===== src/rtl/ext_bus_pkg.sv =====
// Shared state encoding, width helpers and counter sizing for the external-bus sequencer.
package ext_bus_pkg;

   typedef enum logic [2:0] {IDLE, ADDR, WDATA, RDATA, DONE} state_t;

   localparam int WCNT_W = 3;

   function automatic int nb_of(input int dw);
      return dw / 8;
   endfunction

   function automatic int lb_of(input int dw);
      return $clog2(dw / 8);
   endfunction

   function automatic int iw_of(input int dw);
      return (lb_of(dw) > 0) ? lb_of(dw) : 1;
   endfunction

   function automatic int ab_of(input int aw);
      return aw / 8;
   endfunction

endpackage


===== src/rtl/ext_bus_lane_sel.sv =====
// Combinational next-enabled-lane finder: lowest set mask bit above cur (or from lane 0 when start).
module ext_bus_lane_sel #(
   parameter int NB = 2,
   parameter int IW = 1
) (
   input  logic [NB-1:0] mask,
   input  logic [IW-1:0] cur,
   input  logic          start,
   output logic [IW-1:0] nxt,
   output logic          last
);

   // Descending scan so the lowest qualifying lane wins; last means nothing follows cur.
   always_comb begin
      nxt  = '0;
      last = 1'b1;
      for (int l = NB - 1; l >= 0; l--) begin
         if (mask[l] && (start || (l > int'(cur)))) begin
            nxt  = IW'(l);
            last = 1'b0;
         end
      end
   end

endmodule


===== src/rtl/ext_bus_seq.sv =====
// External-bus sequencer: serialises CPU read/write ports onto an 8-bit multiplexed pin bus.
// Define EXTBUS_READY_EN to let pin_ready stretch each data-lane phase.
module ext_bus_seq
   import ext_bus_pkg::*;
#(
   parameter int DW          = 16,
   parameter int AW          = 16,
   parameter int WAIT_CYCLES = 0
) (
   input  logic                     clk,
   input  logic                     reset_in,
   input  logic                     ena,
   input  logic [AW-lb_of(DW)-1:0]  raddr,
   input  logic                     rreq,
   output logic [DW-1:0]            rdata,
   output logic                     rdone,
   input  logic [AW-lb_of(DW)-1:0]  waddr,
   input  logic [DW-1:0]            wdata,
   input  logic [nb_of(DW)-1:0]     wmask,
   output logic                     wdone,
   output logic [7:0]               pin_out,
   input  logic [7:0]               pin_in,
   output logic [ab_of(AW)-1:0]     pin_latch,
   output logic                     pin_wr,
   output logic                     pin_rd,
   output logic [iw_of(DW)-1:0]     pin_idx,
   input  logic                     pin_ready
);

   localparam int NB  = nb_of(DW);
   localparam int LB  = lb_of(DW);
   localparam int IW  = iw_of(DW);
   localparam int AB  = ab_of(AW);
   localparam int ABW = (AB > 1) ? $clog2(AB) : 1;

   state_t            state;
   logic [AW-1:0]     addr_q;
   logic [DW-1:0]     dat_q;
   logic [NB-1:0]     msk_q;
   logic              is_wr;
   logic [ABW-1:0]    abyte;
   logic [ABW-1:0]    ab_nxt;
   logic [IW-1:0]     lane;
   logic [WCNT_W-1:0] wcnt;
   logic [AW-1:0]     waddr_b;
   logic [AW-1:0]     raddr_b;
   logic [NB-1:0]     sel_mask;
   logic              sel_start;
   logic [IW-1:0]     sel_lane;
   logic              sel_last;
   logic              at_wait;
   logic              rdy;

`ifdef EXTBUS_READY_EN
   assign rdy = pin_ready;
`else
   logic unused_ready;
   assign unused_ready = pin_ready;
   assign rdy          = 1'b1;
`endif

   // Word addresses become byte addresses with the lane bits forced to zero.
   assign waddr_b   = AW'(waddr) << LB;
   assign raddr_b   = AW'(raddr) << LB;
   assign ab_nxt    = abyte - 1'b1;
   assign at_wait   = (wcnt == WCNT_W'(WAIT_CYCLES));
   assign sel_mask  = is_wr ? msk_q : '1;
   assign sel_start = (state == ADDR);

   ext_bus_lane_sel #(
      .NB (NB),
      .IW (IW)
   ) u_lane_sel (
      .mask  (sel_mask),
      .cur   (lane),
      .start (sel_start),
      .nxt   (sel_lane),
      .last  (sel_last)
   );

   always_ff @(posedge clk) begin
      if (reset_in) begin
         state     <= IDLE;
         pin_out   <= '0;
         pin_latch <= '0;
         pin_wr    <= 1'b0;
         pin_rd    <= 1'b0;
         pin_idx   <= '0;
         rdone     <= 1'b0;
         wdone     <= 1'b0;
         rdata     <= '0;
         is_wr     <= 1'b0;
         abyte     <= '0;
         lane      <= '0;
         wcnt      <= '0;
      end else if (ena) begin
         case (state)
            IDLE: begin
               if (|wmask) begin
                  addr_q    <= waddr_b;
                  dat_q     <= wdata;
                  msk_q     <= wmask;
                  is_wr     <= 1'b1;
                  abyte     <= ABW'(AB - 1);
                  pin_latch <= AB'(1) << (AB - 1);
                  pin_out   <= waddr_b[AW-1 -: 8];
                  state     <= ADDR;
               end else if (rreq) begin
                  addr_q    <= raddr_b;
                  is_wr     <= 1'b0;
                  abyte     <= ABW'(AB - 1);
                  pin_latch <= AB'(1) << (AB - 1);
                  pin_out   <= raddr_b[AW-1 -: 8];
                  state     <= ADDR;
               end
            end
            ADDR: begin
               if (abyte != '0) begin
                  abyte     <= ab_nxt;
                  pin_latch <= AB'(1) << ab_nxt;
                  pin_out   <= addr_q[8*ab_nxt +: 8];
               end else begin
                  pin_latch <= '0;
                  lane      <= sel_lane;
                  pin_idx   <= sel_lane;
                  wcnt      <= '0;
                  if (is_wr) begin
                     pin_wr  <= 1'b1;
                     pin_out <= dat_q[8*sel_lane +: 8];
                     state   <= WDATA;
                  end else begin
                     pin_rd  <= 1'b1;
                     state   <= RDATA;
                  end
               end
            end
            WDATA, RDATA: begin
               if (!at_wait) begin
                  wcnt <= wcnt + 1'b1;
               end else if (rdy) begin
                  if (state == RDATA) rdata[8*lane +: 8] <= pin_in;
                  if (sel_last) begin
                     pin_wr <= 1'b0;
                     pin_rd <= 1'b0;
                     wdone  <= is_wr;
                     rdone  <= !is_wr;
                     state  <= DONE;
                  end else begin
                     lane    <= sel_lane;
                     pin_idx <= sel_lane;
                     wcnt    <= '0;
                     if (is_wr) pin_out <= dat_q[8*sel_lane +: 8];
                  end
               end
            end
            DONE: begin
               wdone <= 1'b0;
               rdone <= 1'b0;
               state <= IDLE;
            end
            default: state <= IDLE;
         endcase
      end
   end

endmodule


===== config.mk =====
export PLATFORM = ihp-sg13g2
export DESIGN_NAME = ext_bus_seq
export DESIGN_NICKNAME = d
export VERILOG_FILES = /design/src/rtl/ext_bus_pkg.sv /design/src/rtl/ext_bus_lane_sel.sv /design/src/rtl/ext_bus_seq.sv
export SDC_FILE = /design/constraint.sdc
export NUM_CORES = 1
export LEC_CHECK = 0
export BUFFER_PORTS_ARGS = -buffer_cell sg13g2_buf_4
export CAP_MARGIN = 20
export CORE_UTILIZATION = 40
export DETAILED_ROUTE_END_ITERATION = 12
export HOLD_SLACK_MARGIN = 0.15
export PLACE_DENSITY = 0.68
export SLEW_MARGIN = 20
export SYNTH_ARGS = -nofsm -noshare
export SYNTH_HDL_FRONTEND = slang
export SYNTH_SLANG_ARGS = --single-unit

===== constraint.sdc =====
create_clock -name clk -period 1.63 [get_ports clk]
set_clock_uncertainty 0.1 [all_clocks]
set_input_delay 0.163 -clock clk [delete_from_list [all_inputs] [get_ports clk]]
set_output_delay 0.163 -clock clk [all_outputs]
set_load 0.005 [all_outputs]

# --- Word level (Yosys, flattened, before mapping) ---
# Cells that the tools add are included.
# Widths: inputs -> output; s select.
totals:
  latchBits: 0
  ramBits: 0
  inputBits: 61
  register_bits: 72
  wordCells: 116
  mem_bits_ro: 0
  n_memories: 0
op_classes:
  add_sub_neg: 3
  n_mux: 54
  reduce_logical: 25
  div: 0
  n_shift: 5
  n_mul: 0
  bitwise: 1
  order_cmp: 1
  eq_ne: 12
ops:
  columns: ["op", "count"]
  rows:
  - ["$mux 8", 6]
  - ["$neg 4->34", 1]
  - ["$shift 8x34->16 const A", 1]
  - ["$shiftx 8x34->16", 1]
  - ["$mux 16", 2]
  - ["$shiftx 16x5->8", 2]
  - ["$mux 3", 8]
  - ["$pmux 8 s3", 1]
  - ["$mux 1", 23]
  - ["$reduce_and 4->1", 5]
  - ["$bwmux 16", 1]
  - ["$reduce_and 5->1", 3]
  - ["$ne 2x2->1 const B", 6]
  - ["$pmux 1 s2", 6]
  - ["$reduce_and 6->1", 2]
  - ["$pmux 3 s3", 1]
  - ["$mux 2", 4]
  - ["$reduce_bool 2->1", 4]
  - ["$eq 3x2->1 const B", 2]
  - ["$logic_not 3->1", 2]
  - ["$ne 3x3->1 const B", 2]
  - ["$pmux 3 s2", 1]
  - ["$reduce_and 3->1", 2]
  - ["$pmux 2 s2", 1]
  - ["12 further kinds", 14]

# --- Longest topological paths before layout ---
# Gate-level depths: netlist of the first run.
depth:
  word_depth: 10
  ltp_mapped: 8

# --- Modules after synthesis ---
# Synthesis of the first run repeated with hierarchy kept, for this count alone.
unflattened:
  hier_cells: 301
  area_unflattened_um2: 5807.5
by_module_without_submodules:
  columns: ["module", "n_inst", "cells_each", "area_each_um2", "seq_area_each_um2"]
  rows:
  - ["ext_bus_seq", 1, 296, 5751.3, 3086.3]
  - ["ext_bus_lane_sel", 1, 5, 56.2, 0.0]

# --- Worst setup path after synthesis of the first run ---
# No wires, ideal clock.
synth_path:
  path_kind: "reg2reg"
  startpoint: "reg state[2]"
  endpoint: "reg pin_out[5]"
  setup_ns: 0.123
  t_required_ns: 1.407
  slack_ns: 0.374
  path_stages_with_launch: 9
  n_path_buf: 3
  arrival_ns: 1.033
  path_cell_list: "dfrbpq_1 > buf_8 > o21ai_1 > nand4_1 > a221oi_1 > buf_4 > buf_16 > and2_1 > a21oi_2"
synth_via:
  elab_chain_cells: 10
synth_lines:
  columns: ["element", "line", "source"]
  rows:
  - ["from (decl)", "ext_bus_seq.sv:36", "state_t state;"]
  - ["from (signal assigned)", "ext_bus_seq.sv:83", "state <= IDLE;"]
  - ["from (signal assigned)", "ext_bus_seq.sv:107", "state <= ADDR;"]
  - ["from (signal assigned)", "ext_bus_seq.sv:114", "state <= ADDR;"]
  - ["$eq 3x1->1", "ext_bus_seq.sv:68, ext_bus_seq.sv:97", null]
  - ["$logic_or 1x1->1", "ext_bus_lane_sel.sv:18", "if (mask[l] && (start || (l > int'(cur)))) begin"]
  - ["$logic_and 1x1->1", "ext_bus_lane_sel.sv:18", null]
  - ["$mux 1 (2 in a row)", "ext_bus_lane_sel.sv:18", null]
  - ["$shiftx 16x5->8", "ext_bus_seq.sv:129, ext_bus_seq.sv:152", null]
  - ["$mux 8", "ext_bus_seq.sv:127, ext_bus_seq.sv:152", null]
  - ["$mux 8", "ext_bus_seq.sv:142", "if (sel_last) begin"]
  - ["$mux 8", "ext_bus_seq.sv:138", "if (!at_wait) begin"]
  - ["$pmux 8 s3", "ext_bus_seq.sv:97", "case (state)"]
  - ["to (signal assigned)", "ext_bus_seq.sv:106", "pin_out <= waddr_b[AW-1 -: 8];"]
  - ["to (signal assigned)", "ext_bus_seq.sv:129", "pin_out <= dat_q[8*sel_lane +: 8];"]
  - ["to (signal assigned)", "ext_bus_seq.sv:152", "if (is_wr) pin_out <= dat_q[8*sel_lane +: 8];"]
  - ["to (decl)", "ext_bus_seq.sv:21", "output logic [7:0] pin_out,"]
# Parallel ways exist; a longest one is shown, timed or not. The select of a mux whose other input is x is not followed.
# A chain may end at the register's enable or synchronous reset.

# --- Worst setup path in the final report of the first run ---
layout_path:
  startpoint: "in wmask[0]"
  endpoint: "reg addr_q[2]"
layout_via:
  elab_chain_cells: 3
layout_lines:
  columns: ["element", "line", "source"]
  rows:
  - ["from (decl)", "ext_bus_seq.sv:19", "input logic [nb_of(DW)-1:0] wmask,"]
  - ["$reduce_or 2->1 (*)", "ext_bus_seq.sv:99", "if (|wmask) begin"]
  - ["$reduce_bool 2->1 (no source line)", null, null]
  - ["$reduce_and 4->1 (no source line)", null, null]
  - ["to (signal assigned)", "ext_bus_seq.sv:100", "addr_q <= waddr_b;"]
  - ["to (signal assigned)", "ext_bus_seq.sv:109", "addr_q <= raddr_b;"]
  - ["to (decl)", "ext_bus_seq.sv:37", "logic [AW-1:0] addr_q;"]
# Every way passes the cells marked *; elsewhere a longest branch is shown, timed or not.

==> metrics, run 1 <==
area grow syn2layout=48.2%; Syn Area/Cell=17.6 um^2; n_diodes=0; Setup Fix Bufs, Post-CTS=0; commonest non-fill, non-tap cell in the layout=buf_4; Site Rows=32; final WL=13.1 mm; maxcap violations=0; WL Metal4=between 100 and 150 um; chip height=between 150 and 200 um; sw power=0.816 mW; Worst-path clk slew=0.03 ns; Root Buffer=buf_4; fillers=778; Die Span X=159 um; DRC violations left=0; RSZ-0062 raised after global routing=false; IO Pins=92; critical path peak fanout=7; internal power=3.60 mW; library cells used by synthesis=34; # clock sinks=63; CTS tree=built; FF+latch area=3090 um^2; CP peak stage delay=approximately 0.38 ns; area of the multi-input gates=around 2700 um^2; CORE AREA=between 10,000 and 15,000 um^2; pwr dens=481 nW/um^2; cells after synthesis=353; clock share of power=0.263; FF-to-FF setup slack=0.17 ns; crit path launch type=input port; final worst-path cycle share=0.912; Final setup viols=0; first-pass GRT wire length=21.3 mm; first-pass iteration count of the detailed router=4; Yosys warnings=1; pins over their fanout limit=1; critical path, cell by cell=dlygate4sd3_1 -> buf_4 -> nor2_2 -> buf_2 -> mux2_1 -> dlygate4sd3_1 -> mux2_1; critical path's slowest cell=dlygate4sd3_1; commonest cells after routing, fill and taps aside=buf_4, dfrbpq_1, tiehi; Iter 0 DRT Violations=159; leak pwr=433 nW; worst min-delay path category=input port to flip-flop; vias per cell=about 5.3; Post-Syn Area=6200 um^2; endpoint class of the critical path=flip-flop; share of cells above drive strength 1=0.209; TritonCTS Buffers=17; total number of vias=3,070; I/O Buffers=90; sequential area share after synthesis=0.498; Design Area, Final=9180 um^2; flops & latches, synth=63; critical path start-end classification=input port to flip-flop; max-slew violations=0; Metal3 wire len=roughly 5.7 mm; initial antenna violation count=0; Clock Tree Buf Depth=2; H-tree lvl count=4; status=finished, violations left; Metal2 wire length=7.30 mm; Worst-Skew Late Latency=roughly 0.33 ns; Die Area=25,400 um^2; largest net degree at the start of global routing=17; initial core utilization=0.414; fmax=between 600 and 700 MHz; vias in the first global route=~3,400; power share of the sequential group=0.574; gp weighted congestion=0.526; Placed Area=7910 um^2; worst-margin pin slew=about 0.37 ns; sw frac=0.185; All-Layer GR Usage=0.0731; worst rel slew slack=0.853; failing checks=max-fanout violations; fin crit period=1.49 ns; total negative slack=0 ns; maximum VDD drop=5.67 mV; DP HPWL=9.96 mm; crit path DAT=1.60 ns; final hold vios=0; WP data required=1.75 ns; final core utilization=0.613; Final #Nets=between 600 and 700; Logic pwr share=0.162; grt total ovfl=0; Wirelength per Cell=22.5 um; Final ANT Viol Nets=0; tap cells=0
registers in the layout (all words and copies together), names as in the netlist, 2 cells and up:
register and flops:
addr_q 7, dat_q 16, msk_q 2, pin_latch 2, pin_out 8, rdata 16
state 3, wcnt 3
worst max-delay path, delay by kind of cell:
kind	cells	cell delay [ns]
AND/OR/NAND/NOR	1	0.13
multiplexers	2	0.30
buffers and inverters	4	1.02
metal layers:
metal | part of all wire | vias up | GRT usage
Metal1 | - | 1678 | -
Metal2 | 0.56 | 1355 | 0.187
Metal3 | 0.43 | 35 | 0.114
Metal4 | 0.0097 | 2 | 0
Metal5 | 0.0020 | - | 0
per-stage QoR:
stage	setup WS (ns)	power (mW)	hold WS (ns)	std cells
after floorplan	0.374	2.95	0.169	415
after global placement	0.0927	3.17	0.186	512
after detailed placement	0.112	3.19	0.193	512
after CTS	0.0490	4.44	0.151	583
after global routing	0.0278	4.61	0.169	583
final	0.144	4.42	0.145	583
power groups by stage:
| stage | Clock (mW) | Combinational [mW] | Sequential, mW |
|---|---|---|---|
| global placement | 0 | 0.616 | 2.56 |
| floorplan | 0 | 0.434 | 2.52 |
| CTS | 1.19 | 0.713 | 2.54 |
| detailed placement | 0 | 0.628 | 2.56 |
| finish | 1.16 | 0.717 | 2.54 |
| global route | 1.26 | 0.791 | 2.56 |
timing repair:
action / 4_1_cts / 5_1_grt
hold endpoints to repair: 62 / 0
hold buffers: 53 / 0
setup endpoints to repair: 0 / 8
resized for setup: 0 / 2
cell families (layout without fill, tap and decap cells):
| kind of cell | count (synthesis) | after routing | share of synthesized area |
|---|---|---|---|
| AOI/OAI and AO/OA | 80 | 80 | 0.123 |
| xor gates and xnor gates | 1 | 1 | 0.00234 |
| buffers and inverters | 40 | 208 | 0.0627 |
| DFF | 63 | 63 | 0.498 |
| muxes | 43 | 43 | 0.126 |
| other | 1 | 63 | 0.00117 |
| and+or+nand+nor | 125 | 125 | 0.187 |
synth_stat cells:
library cell	count	area [um^2]
nand4_1	2	21.8
buf_1	12	87.1
a21o_1	1	12.7
mux2_1	42	762
inv_1	14	76.2
or2_1	1	9.07
buf_2	5	45.4
nor4_2	2	43.5
tiehi	1	7.26
nor2_2	1	10.9
nor3_2	1	16.3
nor2b_1	5	45.4
or4_1	8	116
nand3_1	12	109
dfrbpq_1	63	3090
xnor2_1	1	14.5
o21ai_1	26	236
a22oi_1	8	86.8
nand3b_1	1	12.7
nor2_1	21	152
buf_8	2	47.2
nand2_1	28	203
and4_1	3	43.5
nor3_1	6	54.4
mux2_2	1	20.0
nor2b_2	1	12.7
nand2b_1	19	172
buf_16	1	45.4
a221oi_1	1	14.5
a21oi_2	2	29.0
buf_4	6	87.1
a21oi_1	42	381
and2_1	12	109
and3_1	2	25.4
cell type report:
type                    instances  share of cell area
multi-input cells             249               0.296
repair buffers                176               0.266
inverters                      14             0.00830
clock buffers                  17              0.0427
clock inverters                 1            0.000593
tie cells                      63              0.0498
flip-flops and latches         63               0.336
path summary, 6_finish.rpt:
kind                  start         end  cells after the start
setup / recovery   wmask[0]   addr_q[2]                      7
hold / removal    raddr[14]  pin_out[7]                      5
setup reg to reg   state[2]  pin_out[0]                      7
hold reg to reg      pin_wr      pin_wr                      2
Note: power is estimated with default switching activity, not from simulation.
==> run 2: changes to the inputs <==
==> constraint.sdc (replaced) <==
create_clock -name clk -period 1.63 [get_ports clk]
set_clock_uncertainty 0.1 [all_clocks]
set_input_delay 0.2445 -clock clk [delete_from_list [all_inputs] [get_ports clk]]
set_output_delay 0.2445 -clock clk [all_outputs]
set_load 0.005 [all_outputs]
==> run 2 against run 1 <==
Effect of this change:
- the run still ends with max-fanout violations unresolved
- via count is 2.3% lower
- combinational power is 3.6% lower
- design area is 2.3% lower
- flip-flop and latch count stayed put
- routed wire length is 1.3% lower
- sequential power hardly changed
- die area stayed put
- cell count is 1.9% lower
- largest power group unchanged
==> metrics, run 2 (synthesis results as in run 1) <==
vias in the first global route=3,393 (unchanged); fin worst setup slack=0.0790 ns (-0.0647 ns); worst rel slew slack=0.844 (-0.00926); Final #Nets=634 (-1.7%); maximum VDD drop=7.28 mV (+28%); top flop regs=dat_q: 16 flops, rdata: 16 flops, pin_out: 8 flops; gp weighted congestion=0.526 (about the same); grt total ovfl=0 (unchanged); Setup Fix Bufs, Post-CTS=0 (unchanged); Die Span X=159 um (unchanged); pins over their fanout limit=1 (unchanged); DRC violations left=0 (unchanged); Final setup viols=0 (unchanged); Clock Tree Buf Depth=2 (unchanged); fin crit period=1.55 ns (+0.0647 ns); GRT Metal4 Usage=0 (unchanged); n_diodes=0 (unchanged); Site Rows=32 (unchanged); IO Pins=92 (unchanged); Worst-Skew Late Latency=0.33 ns (about the same); worst-margin pin slew=0.391 ns (+0.0232 ns); Metal3 usage=0.114 (-0.000541); crit path launch type=input port; Iter 0 DRT Violations=151 (-5.0%); chip height=159 um (unchanged); area grow syn2layout=44.9%; CTS tree=built; initial core utilization=0.414 (unchanged); final hold vios=0 (unchanged); worst min-delay path category=flip-flop to flip-flop; status=finished, violations left; Die Area=25,400 um^2 (unchanged); total number of vias=3,000 (-2.3%); first-pass iteration count of the detailed router=4 (unchanged); total negative slack=0 ns (unchanged); Most Crowded Layer GR=Metal2; Worst-path clk slew=0.03 ns (about the same); Final ANT Viol Nets=0 (unchanged); maxcap violations=0 (unchanged); share of cells above drive strength 1=0.208 (-0.00122); Min Hold Slack=0.198 ns (+0.0525 ns); leak pwr=442 nW (+2.1%); RSZ-0062 raised after global routing=false; pwr dens=491 nW/um^2 (+2.1%); Wirelength per Cell=22.7 um (+0.64%); commonest cells after routing, fill and taps aside=buf_4, dfrbpq_1, tiehi; All-Layer GR Usage=0.0723 (-0.000808); H-tree lvl count=4 (unchanged); max-slew violations=0 (unchanged); fmax=645 MHz (-4.2%); I/O Buffers=90 (unchanged); vias per cell=5.24 (-0.40%); CORE AREA=15,000 um^2 (unchanged); # clock sinks=63 (unchanged); DP HPWL=10.1 mm (+1.2%); endpoint class of the critical path=flip-flop; commonest non-fill, non-tap cell in the layout=buf_4; failing checks=max-fanout violations; tap cells=0 (unchanged); fillers=791 (+1.7%); crit path DAT=1.66 ns (+0.06 ns); Metal2 Track Usage GR=0.184 (-0.00301); largest net degree at the start of global routing=17 (unchanged); TritonCTS Buffers=17 (unchanged); critical path start-end classification=input port to flip-flop; Root Buffer=buf_4; final worst-path cycle share=0.952 (+0.0397); first-pass GRT wire length=21.2 mm (-0.34%); final WL=13.0 mm (-1.3%); pre-CTS setup slack=0.0670 ns (-0.0448 ns); WP data required=1.74 ns (about the same); initial antenna violation count=0 (unchanged); critical path peak fanout=8 (+1)
run 2: cell count changes in the layout (fill, tap and decap cells not counted):
| cell | previous run | this run |
|---|---|---|
| nor2b_1 | 4 | 5 |
| buf_8 | 17 | 16 |
| buf_4 | 93 | 92 |
| dlygate4sd3_1 | 53 | 42 |
| nor2b_2 | 2 | 1 |
| buf_1 | 28 | 30 |
run 2: timing repair:
action	4_1_cts	5_1_grt
endpoints found under the hold margin	55	0
resized for setup	0	1
hold buffers	42	0
endpoints found under the setup margin	0	6
run 2: through the flow:
step / power (mW) / cells / util / instance area [um^2]
2_1_floorplan: 2.95 / 415 / - / 6650
6_report: 4.41 / 572 / 0.599 / 8980
3_3_place_gp: 3.17 / 512 / 0.527 / 7890
3_5_place_dp: 3.19 / 512 / 0.527 / 7890
5_1_grt: 4.61 / 572 / 0.599 / 8980
4_1_cts: 4.43 / 572 / 0.599 / 8970
run 2: cell type report:
cell class	instances	area [um^2]	area share
multi-input cells	249	2720	0.303
tie cells	63	457	0.0509
inverters	14	76.2	0.00849
repair buffers	165	2240	0.250
clock inverters	1	5.44	0.000606
clock buffers	17	392	0.0437
flip-flops and latches	63	3090	0.344
run 2: final timing paths:
| check | startpoint | to | slack (ns) | cells after the start |
|---|---|---|---|---|
| worst max-delay path | reset_in | dat_q[1] | 0.08 | 7 |
| worst max register to register | state[0] | pin_out[0] | 0.11 | 7 |
| worst min-delay path | pin_latch[0] | pin_latch[0] | 0.20 | 2 |
| worst min register to register | pin_latch[0] | pin_latch[0] | 0.20 | 2 |
run 2: critical path, stage by stage:
cell and delay (ns):
dlygate4sd3_1 0.37, buf_4 0.09, inv_1 0.04, and4_1 0.17, nor2b_1 0.34, buf_4 0.24, mux2_1 0.17
run 2: routing by layer:
metal | up-vias | routed length [um]
Metal5 | - | 0
Metal4 | 0 | 48
Metal3 | 16 | 5690
Metal2 | 1329 | 7230
Metal1 | 1655 | -
run 2: report_power, final:
part	total (mW)	internal [mW]	switching, mW
clock network	1.17	0.740	0.432
registers	2.54	2.43	0.111
logic	0.691	0.409	0.282
total	4.41	3.58	0.825
==> run 3: changes to the inputs <==
- REMOVE_ABC_BUFFERS: unset -> 1
==> run 3 against run 2 <==
Effect of this change:
- critical path depth did not move
- combinational power up 3.5%
- count of clock-buffer cells in the layout stayed put
- flip-flop and latch count unchanged
- sequential share of layout area shrank 0.069 points
- first-iteration DRC count rose by 27%
- via count increased by 2.1%
- the flow still finishes with violations (max-fanout violations)
- largest power group unchanged
- hold slack lost 0.0031 ns
- die area stayed put
- sequential power about the same
- non-clock buffer count up 4
- total power grew 0.17%
==> metrics, run 3 (synthesis results as in run 1) <==
total number of vias=3,063 (+2.1%); endpoint class of the critical path=flip-flop; RR Endpoint=pin_out[0]; Worst-path clk slew=0.03 ns (about the same); IO Pins=92 (unchanged); TritonCTS Buffers=17 (unchanged); n_diodes=0 (unchanged); max-slew violations=0 (unchanged); final WL=13.8 mm (+6.6%); worst rel slew slack=0.869 (+0.0246); Metal3 wire len=5.46 mm (-4.1%); H-tree lvl count=4 (unchanged); startpoint of the worst hold path=pin_rd; delay-heaviest family, CP=buffers and inverters; Design Area, Final=9000 um^2 (+0.20%); crit path DAT=1.66 ns (about the same); Power, Total=4.41 mW (+0.17%); first-pass GRT wire length=22.0 mm (+3.7%); fin crit period=1.55 ns (-0.00101 ns); gp weighted congestion=0.559 (+6.3%); CORE AREA=15,000 um^2 (unchanged); pre-CTS setup slack=0.0945 ns (+0.0275 ns); vias per cell=5.32 (+1.4%); Die Area=25,400 um^2 (unchanged); failing checks=max-fanout violations; total negative slack=0 ns (unchanged); Metal2 wire length=7.98 mm (+10%); Crit path buffers/inverters=4 (unchanged); commonest cells after routing, fill and taps aside=buf_4, dfrbpq_1, tiehi; Final #Nets=638 (+0.63%); Worst-Skew Late Latency=0.32 ns (about the same); WL Metal4=389 um (+710%); FF-to-FF path depth=7 (unchanged); top flop regs=dat_q: 16 flops, rdata: 16 flops, pin_out: 8 flops; tap cells=0 (unchanged); CTS tree=built; fmax=645 MHz (about the same); largest net degree at the start of global routing=17 (unchanged); final std cells w/o fill=576 (+0.70%); WP data required=1.74 ns (about the same); pwr dens=491 nW/um^2 (about the same); Clock Tree Buf Depth=2 (unchanged); Final ANT Viol Nets=0 (unchanged); I/O Buffers=90 (unchanged); first-pass iteration count of the detailed router=4 (unchanged); leak pwr=441 nW (-0.25%); final hold vios=0 (unchanged); CP Depth=7 (unchanged); DR top layer=Metal4; FF-to-FF setup slack=0.11 ns (about the same); Placed Area=7910 um^2 (+0.25%); status=finished, violations left; critical path's slowest cell=dlygate4sd3_1; Site Rows=32 (unchanged); RSZ-0062 raised after global routing=false; chip height=159 um (unchanged); critical path, cell by cell=dlygate4sd3_1 -> buf_4 -> nor2_1 -> buf_2 -> mux2_1 -> dlygate4sd3_1 -> mux2_1; final core utilization=0.601 (+0.00121); placed cells=516 (+0.78%); Hold Path Sink=pin_rd; launch point of the worst reg-to-reg path=state[2]; worst min-delay path category=flip-flop to flip-flop; worst hold stages=2 (unchanged); commonest non-fill, non-tap cell in the layout=buf_4; maxcap violations=0 (unchanged); Die Span X=159 um (unchanged); vias in the first global route=3,231 (-4.8%); Wirelength per Cell=24.0 um (+5.9%); DP HPWL=10.5 mm (+3.9%); All-Layer GR Usage=0.0764 (+0.00408); initial antenna violation count=0 (unchanged); Root Buffer=buf_4; share of cells above drive strength 1=0.203 (-0.00492); pins over their fanout limit=1 (unchanged); grt total ovfl=0 (unchanged); worst-margin pin slew=0.329 ns (-0.0616 ns); # clock sinks=63 (unchanged); maximum VDD drop=4.79 mV (-34%); crit path launch type=input port; Final setup viols=0 (unchanged); CP peak stage delay=0.39 ns (+0.02 ns); Iter 0 DRT Violations=192 (+27%); DRC violations left=0 (unchanged); fin worst setup slack=0.0800 ns (+0.00101 ns); final worst-path cycle share=0.951 (about the same); Min Hold Slack=0.195 ns (-0.00310 ns); critical path peak fanout=8 (unchanged); critical path start-end classification=input port to flip-flop; area grow syn2layout=45.2%; Setup Fix Bufs, Post-CTS=0 (unchanged); initial core utilization=0.414 (unchanged)
==> run 3: cell count changes in the layout (fill, tap and decap cells not counted), sizes merged <==
cell  delta
buf      +4
==> run 3: per-layer routing <==
layer | GRT usage | vias to the layer above
Metal3 | 0.108 | 53
Metal2 | 0.208 | 1347
Metal1 | - | 1663
Metal5 | 0 | -
Metal4 | 0.00142 | 0
==> run 3: power breakdown <==
group | total (mW) | internal [mW] | switching (mW)
Combinational | 0.715 | 0.412 | 0.303
Sequential | 2.54 | 2.43 | 0.109
Clock | 1.16 | 0.739 | 0.418
Total | 4.41 | 3.58 | 0.830
==> run 3: repair_timing <==
item | CTS | global route
resized for setup | 0 | 1
hold buffers | 42 | 0
setup endpoints to repair | 0 | 4
endpoints found under the hold margin | 47 | 0
==> run 3: worst register-to-register path: stages, from the launching register on <==
cell and delay [ns]:
dfrbpq_1 0.25, o21ai_1 0.16, nand3_1 0.25, buf_1 0.22, buf_1 0.12, or4_1 0.19
nand3_1 0.05, a21oi_1 0.06
==> run 3: cell type report <==
cell class              instances  area [um^2]
multi-input cells             249         2710
fillers                       782         5980
flip-flops and latches         63         3090
repair buffers                169         2260
inverters                      14         76.2
tie cells                      63          457
clock buffers                  17          392
clock inverters                 1         5.44
==> run 3: worst max path at each step <==
stage,start,end,slack [ns]
finish,wmask[0],addr_q[4],0.08
global route,state[2],pin_out[0],0.02
CTS,wmask[0],addr_q[4],0.03
detailed placement,wmask[0],dat_q[9],0.09
global placement,wmask[0],dat_q[7],0.12
floorplan,wmask[0],dat_q[0],-0.17
